### src/rtl/uart_mmio_ctrl.sv
// Memory-mapped UART controller: TX FIFO sequencer, RX capture, baud register and status flags.
// Optional IRQEN register and registered interrupt are enabled by defining UART_MMIO_IRQ_EN.
module uart_mmio_ctrl #(
  parameter int unsigned CLK_HZ       = 50_000_000,
  parameter int unsigned DEFAULT_BAUD = 115200,
  parameter int unsigned TX_DEPTH     = 8
) (
  input  logic        clk,
  input  logic        rst,
  input  logic [4:0]  bus_addr,
  input  logic        bus_we,
  input  logic        bus_re,
  input  logic [31:0] bus_wdata,
  output logic [31:0] bus_rdata,
  output logic        bus_rvalid,
  output logic        uart_we,
  output logic [7:0]  uart_data,
  output logic [31:0] uart_baud,
  output logic [31:0] uart_clk_freq,
  input  logic        uart_busy,
  input  logic        uart_read_ready,
  input  logic [7:0]  uart_rx_data,
  input  logic        uart_out_valid,
  output logic        irq
);

  localparam int AW = $clog2(TX_DEPTH);

  localparam logic [2:0] REG_TXDATA = 3'd0;
  localparam logic [2:0] REG_RXDATA = 3'd1;
  localparam logic [2:0] REG_STATUS = 3'd2;
  localparam logic [2:0] REG_BAUD   = 3'd3;
  localparam logic [2:0] REG_IRQEN  = 3'd4;

  typedef enum logic [1:0] {
    S_IDLE,
    S_ISSUE,
    S_WAIT_BUSY,
    S_WAIT_DONE
  } tx_state_t;

  typedef logic [AW:0] ptr_t;

  localparam ptr_t PTR_ONE = ptr_t'(1);

  tx_state_t   state, state_nx;
  ptr_t        wr_ptr, rd_ptr;
  logic [7:0]  fifo_mem [TX_DEPTH];
  logic [7:0]  rx_byte;
  logic        rx_valid, rx_overrun, tx_overflow;
  logic        out_valid_q;
  logic [31:0] baud_q;
  logic [31:0] irqen_rdata;
  logic [31:0] rd_mux;

  logic [2:0]  reg_idx;
  logic        rd_hit, push_req, push, pop;
  logic        fifo_full, fifo_empty, rx_rise, baud_accept;
  logic        unused_addr_bits;

  assign reg_idx          = bus_addr[4:2];
  assign unused_addr_bits = ^bus_addr[1:0];

  // A simultaneous write wins; the read is dropped entirely.
  assign rd_hit   = bus_re && !bus_we;
  assign push_req = bus_we && (reg_idx == REG_TXDATA);

  assign fifo_empty = (wr_ptr == rd_ptr);
  assign fifo_full  = (wr_ptr[AW] != rd_ptr[AW]) && (wr_ptr[AW-1:0] == rd_ptr[AW-1:0]);

  // Fullness is judged before any same-cycle pop.
  assign push = push_req && !fifo_full;
  assign pop  = (state == S_ISSUE) && !uart_busy && uart_read_ready;

  assign rx_rise     = uart_out_valid && !out_valid_q;
  assign baud_accept = bus_we && (reg_idx == REG_BAUD) && fifo_empty &&
                       (state == S_IDLE) && (bus_wdata != 32'd0);

  assign uart_baud     = baud_q;
  assign uart_clk_freq = 32'(CLK_HZ);

  // NOTE: storage array has no reset; only the pointers define its contents.
  always_ff @(posedge clk) begin
    if (push) fifo_mem[wr_ptr[AW-1:0]] <= bus_wdata[7:0];
  end

  // NOTE: sequential state uses non-blocking assignments so every flop samples pre-edge values.
  always_ff @(posedge clk) begin
    if (rst) state <= S_IDLE;
    else     state <= state_nx;
  end

  // NOTE: every always_comb output gets a default first so no latch is inferred.
  always_comb begin
    state_nx  = state;
    uart_we   = 1'b0;
    uart_data = 8'h00;
    case (state)
      S_IDLE:      if (!fifo_empty && !uart_busy && uart_read_ready) state_nx = S_ISSUE;
      S_ISSUE: begin
        uart_we   = 1'b1;
        uart_data = fifo_mem[rd_ptr[AW-1:0]];
        state_nx  = pop ? S_WAIT_BUSY : S_IDLE;
      end
      S_WAIT_BUSY: if (uart_busy)  state_nx = S_WAIT_DONE;
      S_WAIT_DONE: if (!uart_busy) state_nx = S_IDLE;
      default:     state_nx = S_IDLE;
    endcase
  end

  always_comb begin
    rd_mux = 32'd0;
    case (reg_idx)
      REG_RXDATA: rd_mux = {24'd0, rx_byte};
      REG_STATUS: rd_mux = {26'd0, uart_busy, tx_overflow, rx_overrun,
                            rx_valid, fifo_empty, fifo_full};
      REG_BAUD:   rd_mux = baud_q;
      REG_IRQEN:  rd_mux = irqen_rdata;
      default:    rd_mux = 32'd0;
    endcase
  end

  always_ff @(posedge clk) begin
    if (rst) begin
      wr_ptr      <= '0;
      rd_ptr      <= '0;
      rx_byte     <= 8'h00;
      rx_valid    <= 1'b0;
      rx_overrun  <= 1'b0;
      tx_overflow <= 1'b0;
      out_valid_q <= 1'b0;
      baud_q      <= 32'(DEFAULT_BAUD);
      bus_rdata   <= 32'd0;
      bus_rvalid  <= 1'b0;
    end else begin
      if (push) wr_ptr <= wr_ptr + PTR_ONE;
      if (pop)  rd_ptr <= rd_ptr + PTR_ONE;
      out_valid_q <= uart_out_valid;

      // Clears from software reads come first so a same-cycle hardware set wins.
      if (rd_hit && (reg_idx == REG_STATUS)) begin
        rx_overrun  <= 1'b0;
        tx_overflow <= 1'b0;
      end
      if (rd_hit && (reg_idx == REG_RXDATA)) rx_valid <= 1'b0;
      if (push_req && fifo_full) tx_overflow <= 1'b1;
      if (rx_rise) begin
        rx_byte  <= uart_rx_data;
        rx_valid <= 1'b1;
        if (rx_valid) rx_overrun <= 1'b1;
      end

      if (baud_accept) baud_q <= bus_wdata;

      bus_rvalid <= rd_hit;
      if (rd_hit) bus_rdata <= rd_mux;
    end
  end

`ifdef UART_MMIO_IRQ_EN
  logic [1:0] irq_en;
  logic       irq_q;

  always_ff @(posedge clk) begin
    if (rst) begin
      irq_en <= 2'b00;
      irq_q  <= 1'b0;
    end else begin
      if (bus_we && (reg_idx == REG_IRQEN)) irq_en <= bus_wdata[1:0];
      irq_q <= (irq_en[0] & rx_valid) | (irq_en[1] & fifo_empty & (state == S_IDLE));
    end
  end

  assign irq         = irq_q;
  assign irqen_rdata = {30'd0, irq_en};
`else
  assign irq         = 1'b0;
  assign irqen_rdata = 32'd0;
`endif

endmodule

### config.mk
export PLATFORM = asap7
export DESIGN_NAME = uart_mmio_ctrl
export DESIGN_NICKNAME = d
export VERILOG_FILES = /design/src/rtl/uart_mmio_ctrl.sv
export SDC_FILE = /design/constraint.sdc
export NUM_CORES = 1
export LEC_CHECK = 0
export BUFFER_PORTS_ARGS = -buffer_cell BUFx2_ASAP7_75t_R
export CELL_PAD_IN_SITES_DETAIL_PLACEMENT = 1
export CELL_PAD_IN_SITES_GLOBAL_PLACEMENT = 1
export CORE_MARGIN = 2.5
export CORE_UTILIZATION = 45
export CORNER = TC
export DETAILED_ROUTE_END_ITERATION = 10
export PLACE_DENSITY = 0.92
export SLEW_MARGIN = 20
export SYNTH_ARGS = -nofsm -noshare
export SYNTH_HDL_FRONTEND = slang
export SYNTH_SLANG_ARGS = --single-unit
export TNS_END_PERCENT = 5
### constraint.sdc
# times in ps, capacitances in fF
create_clock -name clk -period 480 [get_ports clk]
set_input_delay 48 -clock clk [delete_from_list [all_inputs] [get_ports clk]]
set_output_delay 48 -clock clk [all_outputs]
set_load 1 [all_outputs]
==> results of run 1 <==
-- cell type report --
type	count	area, um2	area share
repair buffers	166	12.41	0.09914
well taps	114	3.324	0.02656
clock inverters	8	0.9623	0.007689
flip-flops and latches	154	44.92	0.3589
inverters	140	6.124	0.04893
clock buffers	24	5.468	0.04369
tie cells	33	1.443	0.01153
multi-input cells	503	50.51	0.4035
-- what timing repair did --
item / CTS / global route
hold buffers: 30 / 4
endpoints found under the setup margin: 0 / 0
gates resized for setup: 0 / 0
setup buffers: 0 / 0
hold endpoints to repair: 30 / 10
-- flip-flops by register name, summed over array words and instances, names as in the netlist, named ones only --
signal / flops
tx_overflow: 1
bus_rdata: 32
rd_ptr: 4
out_valid_q: 1
wr_ptr: 4
rx_valid: 1
rx_overrun: 1
uart_baud: 32
rx_byte: 8
state: 2
bus_rvalid: 1
fifo_mem: 64
-- power groups by stage --
stage	logic (mW)	registers (mW)	clock network [mW]
floorplan	0.0739	0.426	0
global placement	0.0834	0.427	0
detailed placement	0.0848	0.427	0
CTS	0.0898	0.415	0.412
global route	0.0957	0.415	0.424
finish	0.0912	0.415	0.411
-- cells in the mapped netlist --
| cell type | n | area share |
|---|---|---|
| DFFHQNx1 | 154 | 0.41 |
| BUFx4f | 3 | 0.0032 |
| TIELOx1 | 1 | 0.00040 |
| OAI21x1 | 29 | 0.031 |
| INVx1 | 140 | 0.056 |
| OR5x2 | 3 | 0.0036 |
| XOR2x2 | 5 | 0.0073 |
| AND4x1 | 2 | 0.0019 |
| AO21x1 | 7 | 0.0056 |
| AND2x2 | 10 | 0.0079 |
| AOI211x1 | 1 | 0.0016 |
| OR3x1 | 44 | 0.035 |
| XOR2x1 | 2 | 0.0032 |
| NOR3x1 | 2 | 0.0029 |
| BUFx3 | 14 | 0.011 |
| OR5x1 | 5 | 0.0053 |
| OAI22x1 | 4 | 0.0053 |
| OA22x2 | 1 | 0.0013 |
| XNOR2x2 | 4 | 0.0058 |
| AOI21x1 | 3 | 0.0032 |
| OR4x1 | 42 | 0.039 |
| OA222x2 | 5 | 0.0079 |
| NOR2x2 | 1 | 0.0013 |
| BUFx2 | 81 | 0.054 |
| OA211x2 | 46 | 0.049 |
| OA21x2 | 94 | 0.087 |
| OR2x2 | 29 | 0.023 |
| AND3x1 | 15 | 0.012 |
| NAND2x1 | 115 | 0.091 |
| OR4x2 | 2 | 0.0021 |
| BUFx6f | 7 | 0.0093 |
| AND5x1 | 1 | 0.0011 |
| TIEHIx1 | 1 | 0.00040 |
| NOR2x1 | 31 | 0.025 |
-- final timing paths --
kind	slack [ps]	from	endpoint
hold reg to reg	63	bus_rdata[0]	bus_rdata[0]
setup reg to reg	104	wr_ptr[0]	uart_baud[11]
hold / removal	5	bus_wdata[7]	fifo_mem[0][7]
setup / recovery	62	flop	uart_data[3]
-- stage by stage --
stage / power [mW] / std cells / utilization / hold slack, ps / instance area [um2]
after global placement: 0.5106 / 1076 / 0.4857 / 58.68 / 116.2
final: 0.9173 / 1142 / 0.5229 / 5.424 / 125.2
after CTS: 0.9167 / 1138 / 0.5217 / 0.08076 / 124.9
after detailed placement: 0.5121 / 1076 / 0.4857 / 58.64 / 116.2
after floorplan: 0.4995 / 935 / - / 50.57 / 111.5
after global routing: 0.9347 / 1142 / 0.5229 / 1.105 / 125.2
-- cells by family after synthesis --
family | synth area share
other cells | 0.0007944
xor+xnor | 0.01628
buf+inv | 0.1328
simple gates | 0.2509
flops | 0.4078
compound gates | 0.1914
-- placed cells by master, fill, tap and decap left out, types with 4 or more instances in the layout --
cell and count:
AND2x2 10, OR2x2 29, NAND2x1 115, OA21x2 94
OR4x1 42, OA222x2 5, OAI21x1 29, XOR2x2 5
AO21x1 7, OR5x1 5, INVx1 140, BUFx2 159
BUFx10 17, DFFHQNx1 153, AND3x1 15, TIELOx1 21
OAI22x1 4, BUFx3 6, OR3x1 44, OA211x2 46
NOR2x1 31, BUFx24 4, TIEHIx1 12, XNOR2x2 4
-- routing by layer --
layer | track usage | vias to the layer above | share of wire
M7 | 0 | - | 0
M1 | - | 3098 | -
M3 | 0.1636 | 442 | 0.50
M6 | 0 | 0 | 0
M4 | 0.04111 | 112 | 0.11
M2 | 0.1527 | 4348 | 0.35
M5 | 0.02394 | 0 | 0.045
-- worst max-delay path, delay by kind of cell (launching register included) --
kind | cells | cell delay (ps)
compound gates | 1 | 39
flops | 1 | 102
buf+inv | 2 | 78
simple gates | 3 | 59
==> flow_summary.json, run 1 <==
{
  "drt_pass1_iterations": 4,
  "setup_viol": 0,
  "fmax_mhz": 2391,
  "wl_m2_um": 987,
  "synth_area_um2": 110.1,
  "wl_m3_um": 1414,
  "cp.required_ps": 432,
  "cts_tree": "built",
  "vias_per_cell": 7.005,
  "dp_slack_ps": 115.3,
  "cts-root-buf": "BUFx4",
  "wl_um": 2827,
  "skew_ps": 5.970,
  "route.m4.wl_um": 297,
  "fin_crit_sh": 0.8712,
  "dpl.hpwl_um": 1912,
  "hold_class": "input port to flop",
  "gp_congestion": 0.5381,
  "first_iter_violations": 228,
  "min_period_ps": 418.2,
  "switchingPower_mw": 0.2170,
  "crit_arrival_ps": 370,
  "ant_nets": 0,
  "grt_pass1_wl_um": 4313,
  "worst_pin_slew_ps": 219.3,
  "clockBufferDepth": 2,
  "hold_viol": 0,
  "die_h_um": 20.64,
  "syn-instance-count": 904,
  "rsz0062_at_grt": "false",
  "grt_pass1_vias": 7739,
  "fillerInstances": 1662,
  "core-area_um2": 239.3,
  "maxSlewViolCount": 0,
  "post-route-drc-count": 0,
  "crit_type": "flop to output pin",
  "path_cells": "BUFx3 > NAND2x1 > OA211x2 > OR3x1 > AND3x1 > BUFx2",
  "io_pins": 159,
  "r2r_cells": 6,
  "die_w_um": 20.64,
  "fin_ws_ps": 61.81,
  "clk_pin_slew_worst_paths_ps": 17,
  "vias": 8000,
  "cp-start-kind": "flop",
  "dieArea_um2": 426.1,
  "synthDistinctLibCells": 34,
  "syn-mean-instance-area_um2": 0.1218,
  "num_rows": 57,
  "portBuffers": 123,
  "numCtsBuffers": 17,
  "grt_max_degree": 90,
  "status": "finished, final reports clean",
  "slew_headroom": 0.3148,
  "p_per_area_nw_per_um2": 7330,
  "cp_slowest_cell": "DFFHQNx2",
  "drt-wirelength-per-cell_um": 2.475,
  "p_leak_nw": 123.7,
  "drive_above_1_share": 0.3881,
  "ys_warn_count": 1,
  "grt.overflow.total": 0,
  "max_stage_delay_ps": 102,
  "power.share.switching": 0.2366,
  "totalNegativeSetupSlack_ps": 0,
  "clk_latency_ps": 85,
  "areaGrowthSynthToFinish_pct": 13.65,
  "pwr-share-clk": 0.448,
  "grt_use_total": 0.07841,
  "ys_seq_area_frac": 0.4078,
  "internal_power_mw": 0.7002,
  "cts_sinks": 154,
  "cap_violations": 0,
  "ys_ff_latch": 154,
  "combPwrFrac": 0.099,
  "diodes": 0,
  "seq_power_share": 0.452,
  "ir_worst_vdd_mv": 2.745,
  "worstPathMaxFanout": 21,
  "start_util": 0.4601,
  "hold_depth": 2,
  "final_nets": 1067,
  "cp-end-kind": "output pin",
  "htree_num_levels": 4
}
Note: power is estimated with default switching activity, not from simulation.
==> run 2, diff against run 1 <==
--- a/config.mk
+++ b/config.mk
@@ -9,10 +9,10 @@
 export CELL_PAD_IN_SITES_DETAIL_PLACEMENT = 1
 export CELL_PAD_IN_SITES_GLOBAL_PLACEMENT = 1
 export CORE_MARGIN = 2.5
-export CORE_UTILIZATION = 45
+export CORE_UTILIZATION = 47
 export CORNER = TC
 export DETAILED_ROUTE_END_ITERATION = 10
-export PLACE_DENSITY = 0.92
+export PLACE_DENSITY = 0.95
 export SLEW_MARGIN = 20
 export SYNTH_ARGS = -nofsm -noshare
 export SYNTH_HDL_FRONTEND = slang
==> run 2 against run 1 <==
Wire length rose by 10%. Via count increased by 3.7%. Count of clock-buffer cells in the layout grew 3. Sequential share of layout area is 0.19 points higher. Cell count shrank 0.44%. Utilization grew 2.8 points. Critical endpoint is now uart_data[6]. Largest cell class unchanged.
==> flow_summary.json, run 2 (synthesized netlist as in run 1, its figures left out) <==
{
  "regToRegStartpoint": "wr_ptr[0]",
  "cp-start-kind": "flop",
  "skew_ps": 5.302,
  "min_period_ps": 402.8,
  "ctsResizeCount": 0,
  "cp_top_family": "simple AND/OR/NAND/NOR gates",
  "io_pins": 159,
  "place_inst": 1070,
  "maxSlewViolCount": 0,
  "largest_reg_flops": 64,
  "final_common_cell": "BUFx2",
  "grt_use_total": 0.08865,
  "post-route-drc-count": 0,
  "crit_type": "flop to output pin",
  "dpl.hpwl_um": 1927,
  "vias_per_cell": 7.298,
  "totalNegativeSetupSlack_ps": 0,
  "grt_pass1_wl_um": 4579,
  "wl_um": 3123,
  "num_rows": 55,
  "core-area_um2": 226.1,
  "crit_buf_inv": 2,
  "setup_viol": 0,
  "numCtsBuffers": 17,
  "clk_latency_ps": 87,
  "cp_slowest_cell": "DFFHQNx2",
  "grt_pass1_vias": 7959,
  "crit_arrival_ps": 355,
  "areaGrowthSynthToFinish_pct": 13.07,
  "worstPathMaxFanout": 64,
  "cp.required_ps": 432,
  "final_nets": 1066,
  "diodes": 0,
  "p_per_area_nw_per_um2": 7321,
  "ant_nets": 0,
  "htree_num_levels": 4,
  "portBuffers": 123,
  "hold_viol": 0,
  "rsz0062_at_grt": "false",
  "die_h_um": 20.31,
  "clockBufferDepth": 2,
  "path_cells": "BUFx6f > NAND2x1 > OA211x2 > OR3x1 > AND3x1 > BUFx2",
  "vias": 8298,
  "slew_headroom": 0.2602,
  "hold_class": "input port to flop",
  "ir_worst_vdd_mv": 2.270,
  "postCtsSetupBuffers": 0,
  "hold_buffers": 30,
  "fmax_mhz": 2483,
  "cp-end-kind": "output pin",
  "start_util": 0.4870,
  "fin_cells": 1137,
  "fin_crit_sh": 0.8391,
  "max_stage_delay_ps": 57,
  "cts_sinks": 154,
  "drt-wirelength-per-cell_um": 2.747,
  "clk_pin_slew_worst_paths_ps": 17,
  "gp_congestion": 0.5471,
  "drt_pass1_iterations": 4,
  "final_cell_mix": "BUFx2 (161), DFFHQNx1 (153), INVx1 (140)",
  "min_from": "bus_wdata[7]",
  "cts_tree": "built",
  "cap_violations": 0,
  "grt_max_degree": 90,
  "worst_pin_slew_ps": 236.7,
  "status": "finished, final reports clean",
  "grt.overflow.total": 0,
  "cts-root-buf": "BUFx4",
  "drive_above_1_share": 0.3875,
  "die_w_um": 20.31,
  "first_iter_violations": 153,
  "p_leak_nw": 123.0,
  "dieArea_um2": 412.3
}
==> run 2: worst paths after layout <==
check,endpoint,slack (ps),depth (start not counted)
setup reg to reg,uart_baud[2],97,6
hold reg to reg,fifo_mem[7][0],66,2
hold / removal,fifo_mem[1][7],6,2
setup / recovery,uart_data[6],77,6
==> run 2: area by class of cell <==
cell class / count / area (um2)
Sequential cell: 154 / 44.92
Tie cell: 33 / 1.443
Tap cell: 110 / 3.208
Multi-Input combinational cell: 503 / 50.51
Timing Repair Buffer: 165 / 12.25
Clock inverter: 5 / 0.4374
Inverter: 140 / 6.124
Fill cell: 1608 / 101.6
Clock buffer: 27 / 5.628
==> run 2: worst register-to-register path, delay by kind of cell, from the launching register on <==
kind / cells / stage delay, ps
xor gates and xnor gates: 1 / 41
and+or+nand+nor: 3 / 166
AOI/OAI and AO/OA: 1 / 21
buffers and inverters: 1 / 63
DFF: 1 / 84
==> run 2: stage by stage <==
stage	area (um2)	hold WS, ps	total power, mW	setup WS [ps]	utilization
4_1_cts	124.1	0.3540	0.9056	93.82	0.5490
6_report	124.5	5.536	0.9116	77.24	0.5506
2_1_floorplan	111.5	50.57	0.4995	164.7	-
5_1_grt	124.5	1.185	0.9269	67.70	0.5506
3_5_place_dp	115.9	58.48	0.5118	110.8	0.5125
3_3_place_gp	115.9	58.26	0.5099	114.5	0.5125
==> run 2: metal layers <==
layer	share of wire	routed length [um]	vias up	track usage
M7	0	0	-	0
M6	0	0	0	0
M5	0.054	169	0	0.03152
M4	0.11	357	115	0.04771
M3	0.51	1592	536	0.1928
M2	0.32	1003	4551	0.1582
M1	-	-	3096	-
==> run 2: where the power goes <==
| group | total [mW] | internal [mW] | leakage, nW | switching (mW) |
|---|---|---|---|---|
| logic | 0.0928 | 0.0473 | 80.4 | 0.0454 |
| registers | 0.415 | 0.403 | 33.7 | 0.0124 |
| clock network | 0.403 | 0.249 | 8.95 | 0.155 |
==> run 3, diff against run 2 <==
--- a/config.mk
+++ b/config.mk
@@ -5,14 +5,15 @@
 export SDC_FILE = /design/constraint.sdc
 export NUM_CORES = 1
 export LEC_CHECK = 0
+export ABC_AREA = 1
 export BUFFER_PORTS_ARGS = -buffer_cell BUFx2_ASAP7_75t_R
 export CELL_PAD_IN_SITES_DETAIL_PLACEMENT = 1
 export CELL_PAD_IN_SITES_GLOBAL_PLACEMENT = 1
 export CORE_MARGIN = 2.5
-export CORE_UTILIZATION = 47
+export CORE_UTILIZATION = 41
 export CORNER = TC
 export DETAILED_ROUTE_END_ITERATION = 10
-export PLACE_DENSITY = 0.95
+export PLACE_DENSITY = 0.86
 export SLEW_MARGIN = 20
 export SYNTH_ARGS = -nofsm -noshare
 export SYNTH_HDL_FRONTEND = slang
==> constraint.sdc (replaced) <==
# times in ps, capacitances in fF
create_clock -name clk -period 370 [get_ports clk]
set_input_delay 37 -clock clk [delete_from_list [all_inputs] [get_ports clk]]
set_output_delay 37 -clock clk [all_outputs]
set_load 1 [all_outputs]
==> run 3 against run 2 <==
Cell count up 16%. Area after synthesis up 19%. Global-route usage down 1.3 points. Largest power group unchanged. Count of clock-buffer cells in the layout down 1. Cell area up 20%. First-iteration DRC count down 18%. Via count up 9.4%. Critical path type unchanged. Non-clock buffer count up 66.
==> flow_summary.json, run 3 <==
{
  "synthArstFlopShare": 0,
  "portBuffers": 123,
  "ir_worst_vdd_mv": 3.438,
  "die_w_um": 22.85,
  "final_common_cell": "BUFx2",
  "synth_top_cell_by_area": "DFFHQNx1",
  "crit_arrival_ps": 328,
  "clockBufferDepth": 2,
  "fin_crit_sh": 0.9858,
  "vias_per_cell": 6.879,
  "wl_um": 3319,
  "drt-wirelength-per-cell_um": 2.514,
  "clk_pin_slew_worst_paths_ps": 16,
  "yosysTopAreaCellShare": 0.3436,
  "ant_nets": 0,
  "num_rows": 65,
  "timing.rr.end": "uart_baud[3]",
  "p_leak_nw": 134.6,
  "synthAdderAreaFrac": 0,
  "crit_type": "flop to output pin",
  "start_util": 0.4191,
  "numCtsBuffers": 17,
  "io_pins": 159,
  "clk_latency_ps": 86,
  "r2r_cells": 7,
  "drt_pass1_iterations": 4,
  "dp_slack_ps": 53.47,
  "hold_depth": 4,
  "vias": 9080,
  "areaGrowthSynthToFinish_pct": 13.97,
  "gp_congestion": 0.5483,
  "synth_ff_type": "DFFHQNx1",
  "final_cell_mix": "BUFx2 (197), INVx1 (157), DFFHQNx1 (154)",
  "fmax_mhz": 2742,
  "cts-root-buf": "BUFx4",
  "crit_buf_inv": 2,
  "syn-instance-count": 1002,
  "dpl.hpwl_um": 2318,
  "syn-mean-instance-area_um2": 0.1304,
  "grt.overflow.total": 0,
  "worstPathMaxFanout": 32,
  "yosysMostFrequentCell": "INVx1",
  "cp_top_family": "compound AO/OA/AOI/OAI gates",
  "max_stage_delay_ps": 58,
  "post-route-util": 0.4777,
  "totalNegativeSetupSlack_ps": 0,
  "ys_warn_count": 1,
  "synth-simple-area-share": 0.2689,
  "min_period_ps": 364.8,
  "p_per_area_nw_per_um2": 7796,
  "cp-end-kind": "output pin",
  "min_delay_worst_endpoint": "out_valid_q",
  "cap_violations": 0,
  "path_cells": "BUFx5 > AO21x1 > AO21x1 > AO21x1 > AOI21x1 > BUFx2",
  "cp.required_ps": 333,
  "hold_class": "input port to flop",
  "diodes": 0,
  "grt_use_total": 0.07609,
  "slew_headroom": 0.4274,
  "synthDistinctLibCells": 33,
  "cp-start-kind": "flop",
  "synth_compound_area_frac": 0.2490,
  "worst_pin_slew_ps": 183.2,
  "cp_common_cell": "AO21x1",
  "status": "finished, final reports clean",
  "dieArea_um2": 522.3,
  "hold_viol": 0,
  "synth_area_um2": 130.7,
  "first_iter_violations": 126,
  "core-area_um2": 311.8,
  "ys_seq_area_frac": 0.3436,
  "post-route-drc-count": 0,
  "skew_ps": 5.916,
  "ys_ff_latch": 154,
  "largest_reg_flops": 64,
  "min_from": "uart_out_valid",
  "synth_common_cells": "INVx1 (159), DFFHQNx1 (154), AO21x1 (134), NAND2x1 (90), OAI21x1 (79)",
  "die_h_um": 22.85,
  "grt_max_degree": 51,
  "setup_viol": 0,
  "fin_hold_ws_ps": 7.922,
  "grt_pass1_vias": 8631,
  "fin_ws_ps": 5.236,
  "htree_num_levels": 4,
  "cts_sinks": 154,
  "regToRegStartpoint": "wr_ptr[1]",
  "synth.area.top_cells": "DFFHQNx1 (34%), NAND3x2 (9.1%), AO21x1 (9.0%)",
  "reg2reg_setup_slack_ps": 45,
  "maxSlewViolCount": 0,
  "synth_xor_area_frac": 0.007698,
  "rsz0062_at_grt": "true",
  "grt_pass1_wl_um": 5006,
  "drive_above_1_share": 0.3454,
  "final_nets": 1231,
  "cts_tree": "built",
  "cp_slowest_cell": "DFFHQNx1",
  "postCtsSetupBuffers": 0,
  "synth_comb_area_leader": "simple AND/OR/NAND/NOR gates"
}
[run 3: area by class of cell]
class                   count  area, um2
clock buffers              26      4.870
tie cells                  33      1.443
fillers                  2074      162.9
inverters                 161      7.100
multi-input cells         581      68.69
well taps                 130      3.791
repair buffers            231      17.85
flip-flops and latches    154      44.91
clock inverters             4     0.2916
[run 3: cell families (layout without fill, tap and decap cells)]
group	after synthesis	after routing
buffers and inverters	265	422
DFF	154	154
xor gates and xnor gates	6	6
AOI/OAI and AO/OA	312	312
and+or+nand+nor	263	263
other	2	33
[run 3: worst max-delay path by stage]
stage / from / endpoint / slack, ps / depth (start not counted)
floorplan: wr_ptr[0] / fifo_mem[4][0] / 100 / 8
global placement: rd_ptr[3] / uart_baud[3] / 57 / 8
detailed placement: wr_ptr[3] / uart_baud[4] / 53 / 8
CTS: flop / uart_data[7] / 3 / 7
global route: flop / uart_data[0] / -3 / 6
finish: flop / uart_data[7] / 5 / 6
[run 3: repair_timing]
item / 4_1_cts / 5_1_grt
endpoints found under the hold margin: 37 / 7
resized for setup: 1 / 4
hold buffers: 70 / 3
setup endpoints to repair: 2 / 8
pin swaps: 0 / 0
[run 3: through the flow]
step	total power, mW	cell area (um2)	std cells
floorplan	0.6773	132.0	1033
global placement	0.6998	138.4	1217
detailed placement	0.7024	138.4	1217
CTS	1.163	148.7	1317
global route	1.191	148.9	1320
finish	1.161	148.9	1320
[run 3: routing by layer]
metal  part of all wire  wire length [um]  vias to the layer above  GRT usage
M1                    -                 -                     3457          -
M5                0.034               114                        2    0.02084
M2                 0.38              1247                     4963     0.1686
M6              0.00030                 1                        0          0
M4                 0.12               385                      103    0.02969
M3                 0.47              1570                      555     0.1500
M7                    0                 0                        -          0
[run 3: worst register-to-register path, stage by stage (launching register included)]
cell,delay (ps)
DFFHQNx1,79
XOR2x1,36
NOR2x2,27
NAND3x2,45
NOR2x2,50
BUFx3,45
NAND2x1,19
AOI21x1,11
[run 3: power by group]
part	internal, mW	leakage (nW)	switching (mW)
sequential	0.524	34.0	0.00990
combinational	0.0715	93.2	0.0960
clock	0.269	7.42	0.190
